<file path="src/rtl/mem_port_arbiter.sv">
// mem_port_arbiter
//   Shares one single-ported, variable-latency memory between the instruction
//   fetch port (IF) and the load/store port (LS). One transaction is in flight
//   at a time. Completion returns a one-cycle rvalid to the owning port.
//
//   State table:
//     IDLE    | no transaction; grants may be issued this cycle
//     BUSY_IF | fetch in flight; mem_* held until mem_ready_i or timeout
//     BUSY_LS | load/store in flight; mem_* held until mem_ready_i or timeout
//
//   Ports:
//     clk_i, rst_i                  clock, async active-high reset
//     if_req_i/if_addr_i            fetch request
//     if_gnt_o                      fetch accepted (combinational)
//     if_rvalid_o/if_rdata_o        fetch data return
//     ls_req_i/ls_we_i/ls_be_i/
//     ls_addr_i/ls_wdata_i          load/store request
//     ls_gnt_o                      load/store accepted (combinational)
//     ls_rvalid_o/ls_rdata_o        load data / store done
//     err_o                         transaction aborted by timeout
//     mem_req_o/mem_we_o/mem_be_o/
//     mem_addr_o/mem_wdata_o        memory request fields (registered)
//     mem_ready_i/mem_rdata_i       memory completion and read data
//     stall_if_o/stall_mem_o        pipeline stall requests
module mem_port_arbiter #(
  parameter int ADDR_W       = 32,
  parameter int DATA_W       = 32,
  parameter int STARVE_LIMIT = 4,
  parameter int TIMEOUT      = 15
) (
  input  logic                clk_i,
  input  logic                rst_i,
  input  logic                if_req_i,
  input  logic [ADDR_W-1:0]   if_addr_i,
  output logic                if_gnt_o,
  output logic                if_rvalid_o,
  output logic [DATA_W-1:0]   if_rdata_o,
  input  logic                ls_req_i,
  input  logic                ls_we_i,
  input  logic [DATA_W/8-1:0] ls_be_i,
  input  logic [ADDR_W-1:0]   ls_addr_i,
  input  logic [DATA_W-1:0]   ls_wdata_i,
  output logic                ls_gnt_o,
  output logic                ls_rvalid_o,
  output logic [DATA_W-1:0]   ls_rdata_o,
  output logic                err_o,
  output logic                mem_req_o,
  output logic                mem_we_o,
  output logic [DATA_W/8-1:0] mem_be_o,
  output logic [ADDR_W-1:0]   mem_addr_o,
  output logic [DATA_W-1:0]   mem_wdata_o,
  input  logic                mem_ready_i,
  input  logic [DATA_W-1:0]   mem_rdata_i,
  output logic                stall_if_o,
  output logic                stall_mem_o
);

  localparam int BE_W   = DATA_W / 8;
  localparam int WAIT_W = (TIMEOUT < 2) ? 1 : $clog2(TIMEOUT + 1);

  typedef enum logic [1:0] {IDLE, BUSY_IF, BUSY_LS} state_e;

  state_e              state_q, state_d;
  logic [3:0]          streak_q, streak_d;
  logic [WAIT_W-1:0]   wait_q, wait_d;
  logic                we_q, we_d;
  logic [BE_W-1:0]     be_q, be_d;
  logic [ADDR_W-1:0]   addr_q, addr_d;
  logic [DATA_W-1:0]   wdata_q, wdata_d;
  logic                if_rvalid_q, if_rvalid_d;
  logic                ls_rvalid_q, ls_rvalid_d;
  logic                err_q, err_d;
  logic [DATA_W-1:0]   if_rdata_q, if_rdata_d;
  logic [DATA_W-1:0]   ls_rdata_q, ls_rdata_d;

  logic                busy;
  logic                if_starved;
  logic                done;
  logic                abort;
  logic [DATA_W-1:0]   ret_data;

  assign busy       = (state_q != IDLE);
  // LS normally wins as the older instruction; IF is forced once starved.
  assign if_starved = if_req_i && (streak_q == 4'(STARVE_LIMIT));
  assign ls_gnt_o   = !busy && ls_req_i && !if_starved;
  assign if_gnt_o   = !busy && if_req_i && !ls_gnt_o;

  assign done     = busy && mem_ready_i;
  // Abort on the edge that would bring the wait count to TIMEOUT; a ready in
  // that same cycle wins.
  assign abort    = busy && !mem_ready_i && (TIMEOUT != 0) &&
                    (wait_q == WAIT_W'(TIMEOUT - 1));
  assign ret_data = (done && !we_q) ? mem_rdata_i : '0;

  always_comb begin
    state_d     = state_q;
    wait_d      = wait_q;
    we_d        = we_q;
    be_d        = be_q;
    addr_d      = addr_q;
    wdata_d     = wdata_q;
    if_rvalid_d = 1'b0;
    ls_rvalid_d = 1'b0;
    err_d       = 1'b0;
    if_rdata_d  = if_rdata_q;
    ls_rdata_d  = ls_rdata_q;
    case (state_q)
      IDLE: begin
        if (ls_gnt_o) begin
          state_d = BUSY_LS;
          wait_d  = '0;
          we_d    = ls_we_i;
          be_d    = ls_be_i;
          addr_d  = ls_addr_i;
          wdata_d = ls_wdata_i;
        end else if (if_gnt_o) begin
          state_d = BUSY_IF;
          wait_d  = '0;
          we_d    = 1'b0;
          be_d    = '1;
          addr_d  = if_addr_i;
          wdata_d = '0;
        end
      end
      default: begin
        if (done || abort) begin
          state_d = IDLE;
          err_d   = abort;
          if (state_q == BUSY_IF) begin
            if_rvalid_d = 1'b1;
            if_rdata_d  = ret_data;
          end else begin
            ls_rvalid_d = 1'b1;
            ls_rdata_d  = ret_data;
          end
        end else begin
          wait_d = wait_q + WAIT_W'(1);
        end
      end
    endcase
  end

  always_comb begin
    streak_d = streak_q;
    if (!if_req_i || if_gnt_o) begin
      streak_d = '0;
    end else if (ls_gnt_o && (streak_q != 4'hF)) begin
      streak_d = streak_q + 4'd1;
    end
  end

  always_ff @(posedge clk_i or posedge rst_i) begin
    if (rst_i) begin
      state_q     <= IDLE;
      streak_q    <= '0;
      wait_q      <= '0;
      we_q        <= 1'b0;
      be_q        <= '0;
      addr_q      <= '0;
      wdata_q     <= '0;
      if_rvalid_q <= 1'b0;
      ls_rvalid_q <= 1'b0;
      err_q       <= 1'b0;
      if_rdata_q  <= '0;
      ls_rdata_q  <= '0;
    end else begin
      state_q     <= state_d;
      streak_q    <= streak_d;
      wait_q      <= wait_d;
      we_q        <= we_d;
      be_q        <= be_d;
      addr_q      <= addr_d;
      wdata_q     <= wdata_d;
      if_rvalid_q <= if_rvalid_d;
      ls_rvalid_q <= ls_rvalid_d;
      err_q       <= err_d;
      if_rdata_q  <= if_rdata_d;
      ls_rdata_q  <= ls_rdata_d;
    end
  end

  // mem_req_o comes straight from the state register so reset drops it at once.
  assign mem_req_o   = busy;
  assign mem_we_o    = we_q;
  assign mem_be_o    = be_q;
  assign mem_addr_o  = addr_q;
  assign mem_wdata_o = wdata_q;

  assign if_rvalid_o = if_rvalid_q;
  assign if_rdata_o  = if_rdata_q;
  assign ls_rvalid_o = ls_rvalid_q;
  assign ls_rdata_o  = ls_rdata_q;
  assign err_o       = err_q;

  assign stall_if_o  = if_req_i & ~if_rvalid_q;
  assign stall_mem_o = ls_req_i & ~ls_rvalid_q;

endmodule

</file>
<file path="config.mk">
export PLATFORM = ihp-sg13g2
export DESIGN_NAME = mem_port_arbiter
export DESIGN_NICKNAME = d
export VERILOG_FILES = /design/src/rtl/mem_port_arbiter.sv
export SDC_FILE = /design/constraint.sdc
export NUM_CORES = 1
export LEC_CHECK = 0
export CORE_MARGIN = 22
export CORE_UTILIZATION = 25
export CTS_BUF_LIST = sg13g2_buf_4 sg13g2_buf_8
export DETAILED_ROUTE_END_ITERATION = 12
export DONT_BUFFER_PORTS = 1
export GPL_TIMING_DRIVEN = 1
export SYNTH_ARGS = -nofsm -noshare
export SYNTH_HDL_FRONTEND = slang
export SYNTH_SLANG_ARGS = --single-unit
</file>
<file path="constraint.sdc">
create_clock -name clk_i -period 5.3 [get_ports clk_i]
set_clock_uncertainty 0.2 [all_clocks]
set_input_delay 1.59 -clock clk_i [delete_from_list [all_inputs] [get_ports clk_i]]
set_output_delay 1.59 -clock clk_i [all_outputs]
set_load 0.005 [all_outputs]
</file>
==> flow_metrics.env, run 1 <==
export IMPL_fin_crit_sh=0.724
export IMPL_drive_gt1_frac=0.0808
export IMPL_nNetsFinal=844
export IMPL_grt_overflow_total=0
export IMPL_well_tap_count=0
export IMPL_cp_required_ns=3.51
export IMPL_cp_max_fo=8
export IMPL_postCtsHoldBufs=0
export IMPL_setup_slack_ns=1.46
export IMPL_antenna_found_initial=0
export IMPL_slowest_stage="nand2b_2"
export IMPL_ir_drop_mv=2.85
export IMPL_cts_repair_resized=0
export IMPL_initial_utilization=0.254
export IMPL_setup_viol=0
export IMPL_vias=4853
export IMPL_netlist_area_sq_mm=0.0124
export IMPL_core_area_sq_mm=0.0487
export IMPL_row_count=58
export IMPL_drv_fanout=1
export IMPL_final_cell_mix="dfrbpq_1, inv_1, o21ai_1, buf_1, mux2_1"
export IMPL_fin_setup_tns_ns=0
export IMPL_clock_fmax_mhz=260
export IMPL_run_status="finished, violations left"
export IMPL_syn_nets=768
export IMPL_slew_viol_final=0
export IMPL_dieArea_sq_mm=0.0710
export IMPL_slew_limit_headroom=0.805
export IMPL_die_x_microns=266
export IMPL_cp_top_family="simple AND/OR/NAND/NOR gates"
export IMPL_area_growth_pct=7.67
export IMPL_gp_congestion=0.552
export IMPL_pin_count=279
export IMPL_dr_pass1_iters=5
export IMPL_synth_seq_area_share=0.578
export IMPL_grt_max_degree=42
export IMPL_die_y_microns=266
export IMPL_cp_slowest_stage_delay_ns=0.21
export IMPL_routed_wl_microns=31000
export IMPL_drcViolationCount=0
export IMPL_viasPerCell=6.76
export IMPL_fill_cells=3253
export IMPL_grt_pass1_vias=5067
export IMPL_synth_area_top_cells="dfrbpq_1, mux2_1, o21ai_1, inv_1, and3_1"
export IMPL_yosys_warnings=1
export IMPL_ys_ff_latch=146
export IMPL_drtIter0Drc=212
export IMPL_worstSetupPathType="input pin to primary output"
export IMPL_hold_violations=0
export IMPL_track_usage=0.0564
export IMPL_grt_pass1_wl_microns=43300
export IMPL_ys_flop_type="dfrbpq_1"
export IMPL_cp_arrival_ns=2.05
export IMPL_place_ws_ns=1.44
export IMPL_port_buffers=0
export IMPL_detail_route_antenna_nets=0
export IMPL_violations="fanout limit"
export IMPL_mostFrequentLayoutCell="dfrbpq_1"
export IMPL_worst_pin_slew_ns=0.489
export IMPL_clk_latency_ns=0.30
export IMPL_cts_setup_buffers=0
export IMPL_synthCells=630
export IMPL_leakage_nw=2290
export IMPL_period_minus_slack_ns=3.84
export IMPL_crit_buf_inv=1
export IMPL_cts_max_path_buffers=3
export IMPL_fin_hold_ws_ns=0.100
export IMPL_hpwl_microns=24800
export IMPL_maxCapViolations=0
export IMPL_synth_top_area_cell="dfrbpq_1"
export IMPL_rsz0062_at_grt="no"
export IMPL_netlist_area_leader_share=0.578
export IMPL_htreeDepth=5
export IMPL_cts_tree="built"
export IMPL_syn_area_per_cell_sq_um=19.6
export IMPL_p_per_area_mw_per_mm2=273
export IMPL_antenna_cells=0
export IMPL_min_path_type="flip-flop to flip-flop"
export IMPL_start_kind="input pin"
export IMPL_synth_distinct_cells=30
export IMPL_numCtsBuffers=49
export IMPL_cts_root_buf="buf_8"
export IMPL_crit_chain="nand3_1 > nand2b_2 > inv_4"
export IMPL_path_clk_slew_ns=0.03
export IMPL_wire_per_inst_microns=43.1
export IMPL_cp_end_kind="primary output"
export IMPL_cts_sinks=146
==> sequential cells by signal (all words and copies together), names as in the netlist <==
signal       count
ls_rdata_o      32
mem_we_o         1
state_q          2
mem_be_o         4
if_rdata_o      32
err_o            1
if_rvalid_o      1
mem_wdata_o     32
streak_q         4
wait_q           4
ls_rvalid_o      1
mem_addr_o      32
==> cell type report <==
class | count | area (sq um) | area share
clock buffer | 49 | 1160 | 0.0868
clock inverter | 14 | 76.2 | 0.00572
inverter | 83 | 457 | 0.0343
multi-input combinational | 350 | 3920 | 0.294
sequential | 146 | 7150 | 0.537
timing repair buffer | 76 | 552 | 0.0414
==> report_power, final <==
| group | internal [W] | total (W) | switching [W] |
|---|---|---|---|
| combinational | 0.000189 | 0.000417 | 0.000228 |
| sequential | 0.00195 | 0.00216 | 0.000203 |
| clock | 0.000684 | 0.00106 | 0.000370 |
==> final timing paths <==
| check | to | from | depth (start not counted) | slack, ns |
|---|---|---|---|---|
| min in group asynchronous | mem_wdata_o[12]$_DFFE_PP0P_ | rst_i | 1 | 1.44 |
| worst min register to register | mem_wdata_o[9]$_DFFE_PP0P_ | mem_wdata_o[9]$_DFFE_PP0P_ | 2 | 0.10 |
| worst max register to register | mem_wdata_o[24]$_DFFE_PP0P_ | state_q[1]$_DFFE_PP0P_ | 10 | 3.17 |
| worst max-delay path | ls_gnt_o | if_req_i | 3 | 1.46 |
| worst min-delay path | mem_wdata_o[9]$_DFFE_PP0P_ | mem_wdata_o[9]$_DFFE_PP0P_ | 2 | 0.10 |
| max in group asynchronous | ls_rdata_o[0]$_DFFE_PP0P_ | rst_i | 5 | 2.51 |
==> synthesized netlist by cell type (2+ instances only) <==
master,number
buf_2,16
and3_1,35
buf_16,3
mux2_1,64
a22oi_1,37
o21ai_1,76
a21oi_1,39
nor2_1,6
buf_4,6
buf_8,17
buf_1,9
nand3_1,9
and2_1,32
dfrbpq_1,146
inv_1,82
nor3_2,2
nand2b_1,2
nand2_1,37
==> metal layers <==
layer | wire length [microns] | vias up | GRT usage
Metal4 | 372 | 2 | 0.0000618
Metal5 | 7 | - | 0
Metal1 | - | 2398 | -
Metal3 | 14400 | 74 | 0.0929
Metal2 | 16200 | 2379 | 0.137
==> worst register-to-register path, stage delays in order (launching register included) <==
cell and delay, ns:
dfrbpq_1 0.24, nor2_2 0.06, buf_1 0.15, buf_1 0.16, o21ai_1 0.20, buf_1 0.23
buf_1 0.18, buf_1 0.19, buf_1 0.23, nand2_1 0.10, o21ai_1 0.05
==> logic make-up after synthesis <==
family                 synth area share
buffers and inverters             0.104
AOI/OAI and AO/OA                 0.120
muxes                            0.0939
DFF                               0.578
and+or+nand+nor                   0.103
==> stage by stage <==
stage | cells | utilization | total power (W) | instance area, sq um
CTS | 718 | 0.273 | 0.00366 | 13300
detailed placement | 655 | 0.248 | 0.00260 | 12100
floorplan | 630 | - | 0.00246 | 12400
global route | 718 | 0.273 | 0.00379 | 13300
global placement | 655 | 0.248 | 0.00259 | 12100
finish | 718 | 0.273 | 0.00363 | 13300
Note: power is estimated with default switching activity, not from simulation.
==> run 2: changes to the inputs <==
clock period = 3.3 ns   (was 5.3 ns; I/O delays follow)
==> run 2 against run 1 <==
  * The run still ends with fanout limit unresolved
  * Sequential share of layout area is 0.24 points lower
  * Critical path depth stayed put
  * Combinational power is 61% higher
  * Global-route usage is 0.085 points lower
  * Core utilization up 0.12 points
  * Setup slack got worse by 0.78 ns
  * Wire length fell by 1.3%
  * First-iteration DRC count is 15% higher
  * Die area stayed put
  * Register-to-register slack worse by 1.8 ns
==> flow_metrics.env, run 2 (same netlist as run 1, synthesis figures left out) <==
export IMPL_violations="fanout limit"
export IMPL_port_buffers=0
export IMPL_drtIter0Drc=243
export IMPL_dieArea_sq_mm=0.0710
export IMPL_clk_latency_ns=0.30
export IMPL_start_kind="input pin"
export IMPL_period_minus_slack_ns=2.62
export IMPL_viasPerCell=6.67
export IMPL_drive_gt1_frac=0.0871
export IMPL_antenna_found_initial=0
export IMPL_grt_max_degree=42
export IMPL_worst_pin_slew_ns=0.594
export IMPL_clock_fmax_mhz=382
export IMPL_final_cell_mix="dfrbpq_1, inv_1, buf_1"
export IMPL_pin_count=279
export IMPL_slew_limit_headroom=0.763
export IMPL_path_clk_slew_ns=0.03
export IMPL_gp_congestion=0.545
export IMPL_reg2reg_slack_ns=1.38
export IMPL_cts_max_path_buffers=3
export IMPL_cp_max_fo=7
export IMPL_htreeDepth=5
export IMPL_initial_utilization=0.254
export IMPL_routed_wl_microns=30600
export IMPL_track_usage=0.0555
export IMPL_cts_repair_resized=0
export IMPL_grt_pass1_wl_microns=42400
export IMPL_worstSetupPathType="input pin to primary output"
export IMPL_grt_overflow_total=0
export IMPL_wire_per_inst_microns=42.3
export IMPL_leakage_nw=2280
export IMPL_vias=4820
export IMPL_core_area_sq_mm=0.0487
export IMPL_nNetsFinal=849
export IMPL_well_tap_count=0
export IMPL_rsz0062_at_grt="no"
export IMPL_die_y_microns=266
export IMPL_cp_end_kind="primary output"
export IMPL_area_growth_pct=8.16
export IMPL_ir_drop_mv=3.31
export IMPL_fin_setup_tns_ns=0
export IMPL_maxCapViolations=0
export IMPL_cts_root_buf="buf_8"
export IMPL_cts_tree="built"
export IMPL_hold_violations=0
export IMPL_fin_crit_sh=0.793
export IMPL_cts_sinks=146
export IMPL_antenna_cells=0
export IMPL_p_per_area_mw_per_mm2=436
export IMPL_numCtsBuffers=49
export IMPL_drv_fanout=1
export IMPL_setup_viol=0
export IMPL_row_count=58
export IMPL_cts_setup_buffers=0
export IMPL_postCtsHoldBufs=0
export IMPL_run_status="finished, violations left"
export IMPL_drcViolationCount=0
export IMPL_hpwl_microns=24400
export IMPL_die_x_microns=266
export IMPL_mostFrequentLayoutCell="dfrbpq_1"
export IMPL_dr_pass1_iters=4
export IMPL_slew_viol_final=0
export IMPL_detail_route_antenna_nets=0
export IMPL_grt_pass1_vias=4992
export IMPL_cp_required_ns=2.11
export IMPL_min_path_type="flip-flop to flip-flop"
export IMPL_cp_arrival_ns=1.43
export IMPL_fin_hold_ws_ns=0.0923
run 2: cell types whose count changed in the layout (fill, tap and decap cells not counted), sizes merged:
cell,change
buf,+5
run 2: layout make-up:
type,instances,area [sq um]
Fill cell,3242,35400
Sequential cell,146,7150
Multi-Input combinational cell,350,3920
Clock inverter,14,76.2
Inverter,83,459
Clock buffer,49,1160
Timing Repair Buffer,81,610
run 2: report_power, final:
group	switching [W]	internal (W)	total, W
Combinational	0.000363	0.000308	0.000671
Sequential	0.000326	0.00314	0.00346
Clock	0.000595	0.00110	0.00170
Total	0.00128	0.00454	0.00583
run 2: final timing paths:
check,startpoint,endpoint,depth (start not counted)
setup / recovery,if_req_i,if_gnt_o,3
hold / removal,wait_q[2]$_DFFE_PP0P_,wait_q[2]$_DFFE_PP0P_,1
setup reg to reg,state_q[1]$_DFFE_PP0P_,mem_wdata_o[16]$_DFFE_PP0P_,8
hold reg to reg,wait_q[2]$_DFFE_PP0P_,wait_q[2]$_DFFE_PP0P_,1
max in group asynchronous,rst_i,mem_wdata_o[21]$_DFFE_PP0P_,4
min in group asynchronous,rst_i,mem_addr_o[28]$_DFFE_PP0P_,1
run 2: per-stage QoR:
stage | instances | setup slack (ns) | total power, W | area (sq um) | utilization
6_report | 723 | 0.685 | 0.00583 | 13400 | 0.274
5_1_grt | 723 | 0.622 | 0.00610 | 13400 | 0.274
4_1_cts | 723 | 0.667 | 0.00589 | 13400 | 0.274
3_5_place_dp | 660 | 0.667 | 0.00418 | 12100 | 0.249
3_3_place_gp | 660 | 0.689 | 0.00416 | 12100 | 0.249
2_1_floorplan | 630 | 0.631 | 0.00393 | 12400 | -
run 2: worst max-delay path: stages:
cell,delay [ns]
and3_1,0.18
o21ai_1,0.14
nor2_1,0.12
run 2: per-layer routing:
layer	global-route usage	wire length [microns]	vias to the layer above
Metal5	0	0	-
Metal3	0.0925	14400	99
Metal1	-	-	2407
Metal2	0.134	15500	2314
Metal4	0	749	0
==> run 3: changes to the inputs <==
clock period = 2.3 ns   (was 3.3 ns; I/O delays follow)
==> run 3 against run 2 <==
  * The run still ends with fanout limit unresolved
  * Cell count is 1.5% higher
  * Clock power is 42% higher
  * Sequential share of layout area is 0.58 points lower
  * Sequential power is 44% higher
  * Largest cell class unchanged
  * Combinational power is 48% higher
  * Critical path depth is 1 higher
  * Hold slack better by 0.0043 ns
  * Setup slack worse by 0.47 ns
  * Critical path type is now flip-flop to primary output
  * Final area is 1.1% higher
==> flow_metrics.env, run 3 (same netlist as run 1, synthesis figures left out) <==
export IMPL_cp_end_kind="primary output"
export IMPL_antenna_cells=0
export IMPL_die_x_microns=266
export IMPL_vias=4847
export IMPL_clock_fmax_mhz=479
export IMPL_slew_viol_final=0
export IMPL_worstSetupPathType="flip-flop to primary output"
export IMPL_cp_required_ns=1.41
export IMPL_pin_count=279
export IMPL_grt_pass1_vias=5009
export IMPL_top_usage_layer="Metal2"
export IMPL_gp_congestion=0.553
export IMPL_row_count=58
export IMPL_crit_chain="nor2_2 > buf_1 > inv_1 > nor2_1"
export IMPL_cp_arrival_ns=1.20
export IMPL_core_area_sq_mm=0.0487
export IMPL_hpwl_microns=24900
export IMPL_drtIter0Drc=216
export IMPL_numCtsBuffers=49
export IMPL_die_y_microns=266
export IMPL_fin_setup_tns_ns=0
export IMPL_min_path_type="flip-flop to flip-flop"
export IMPL_slew_limit_headroom=0.900
export IMPL_setup_viol=0
export IMPL_drive_gt1_frac=0.0967
export IMPL_slowest_stage="dfrbpq_1"
export IMPL_start_kind="flip-flop"
export IMPL_dr_pass1_iters=4
export IMPL_place_area_sq_mm=0.0123
export IMPL_dieArea_sq_mm=0.0710
export IMPL_ir_drop_mv=17.7
export IMPL_wire_per_inst_microns=42.3
export IMPL_maxCapViolations=0
export IMPL_detail_route_antenna_nets=0
export IMPL_cp_slowest_stage_delay_ns=0.22
export IMPL_final_design_area_no_fill_sq_mm=0.0135
export IMPL_htreeDepth=5
export IMPL_track_usage=0.0566
export IMPL_cp_max_fo=7
export IMPL_grt_overflow_total=0
export IMPL_antenna_found_initial=0
export IMPL_cts_max_path_buffers=3
export IMPL_drcViolationCount=0
export IMPL_well_tap_count=0
export IMPL_path_clk_slew_ns=0.03
export IMPL_rsz0062_at_grt="no"
export IMPL_initial_utilization=0.254
export IMPL_routed_wl_microns=31000
export IMPL_p_per_area_mw_per_mm2=620
export IMPL_grt_pass1_wl_microns=43300
export IMPL_viasPerCell=6.60
export IMPL_hold_violations=0
export IMPL_metal4_usage=0
export IMPL_final_cell_mix="dfrbpq_1, inv_1, buf_1"
export IMPL_place_inst=671
export IMPL_port_buffers=0
export IMPL_leakage_nw=2280
export IMPL_clk_latency_ns=0.30
export IMPL_cts_repair_resized=0
export IMPL_nNetsFinal=860
export IMPL_fin_crit_sh=0.907
export IMPL_cts_root_buf="buf_8"
export IMPL_finalNonFillerCells=734
export IMPL_cts_setup_buffers=0
export IMPL_violations="fanout limit"
export IMPL_grt_max_degree=42
export IMPL_grt_use_metal3=0.0937
export IMPL_run_status="finished, violations left"
export IMPL_drv_fanout=1
export IMPL_use_metal2=0.137
export IMPL_period_minus_slack_ns=2.09
export IMPL_worst_pin_slew_ns=0.250
export IMPL_cts_sinks=146
export IMPL_mostFrequentLayoutCell="dfrbpq_1"
export IMPL_postCtsHoldBufs=0
export IMPL_cts_tree="built"
export IMPL_area_growth_pct=9.35
[run 3: cell types whose count changed in the layout (fill, tap and decap cells not counted)]
| cell | previous run | this run |
|---|---|---|
| buf_2 | 3 | 7 |
| buf_1 | 77 | 80 |
| buf_8 | 50 | 53 |
| buf_4 | 0 | 1 |
| inv_2 | 1 | 0 |
| inv_4 | 1 | 2 |
[run 3: path summary, 6_finish.rpt]
kind / from / end / slack (ns) / cells after the start
worst max-delay path: state_q[1]$_DFFE_PP0P_ / if_gnt_o / 0.21 / 4
worst min-delay path: mem_wdata_o[6]$_DFFE_PP0P_ / mem_wdata_o[6]$_DFFE_PP0P_ / 0.1 / 2
worst max register to register: streak_q[2]$_DFFE_PP0P_ / mem_wdata_o[18]$_DFFE_PP0P_ / 0.48 / 7
worst min register to register: mem_wdata_o[6]$_DFFE_PP0P_ / mem_wdata_o[6]$_DFFE_PP0P_ / 0.1 / 2
max in group asynchronous: rst_i / mem_addr_o[0]$_DFFE_PP0P_ / 1.03 / 3
min in group asynchronous: rst_i / mem_wdata_o[19]$_DFFE_PP0P_ / 0.51 / 2
[run 3: metrics by stage]
stage	utilization	total power, W	setup WS [ns]	hold slack [ns]
2_1_floorplan	-	0.00564	0.276	0.0699
3_3_place_gp	0.252	0.00599	0.243	0.0837
3_5_place_dp	0.252	0.00602	0.182	0.0943
4_1_cts	0.278	0.00846	0.182	0.105
5_1_grt	0.278	0.00876	0.0936	0.123
6_report	0.278	0.00838	0.213	0.0966
[run 3: final cells by class]
| cell class | count | area [sq um] |
|---|---|---|
| fillers | 3219 | 35200 |
| repair buffers | 92 | 753 |
| clock buffers | 49 | 1160 |
| multi-input cells | 350 | 3920 |
| clock inverters | 14 | 76.2 |
| inverters | 83 | 463 |
| flip-flops and latches | 146 | 7150 |
[run 3: per-layer routing]
metal   part of all wire  up-vias  wire length (microns)
Metal4             0.014        2                    432
Metal5          0.000097        -                      3
Metal3              0.47       81                  14500
Metal2              0.52     2342                  16100
Metal1                 -     2422                      -
[run 3: critical path: cells and delay by family (launching register included)]
kind / cells / cell delay, ns
simple gates: 2 / 0.32
buf+inv: 2 / 0.36
flops: 1 / 0.22
[run 3: power by group]
group | switching (W) | internal (W)
logic | 0.000528 | 0.000467
clock network | 0.000840 | 0.00158
registers | 0.000469 | 0.00450
total | 0.00184 | 0.00654
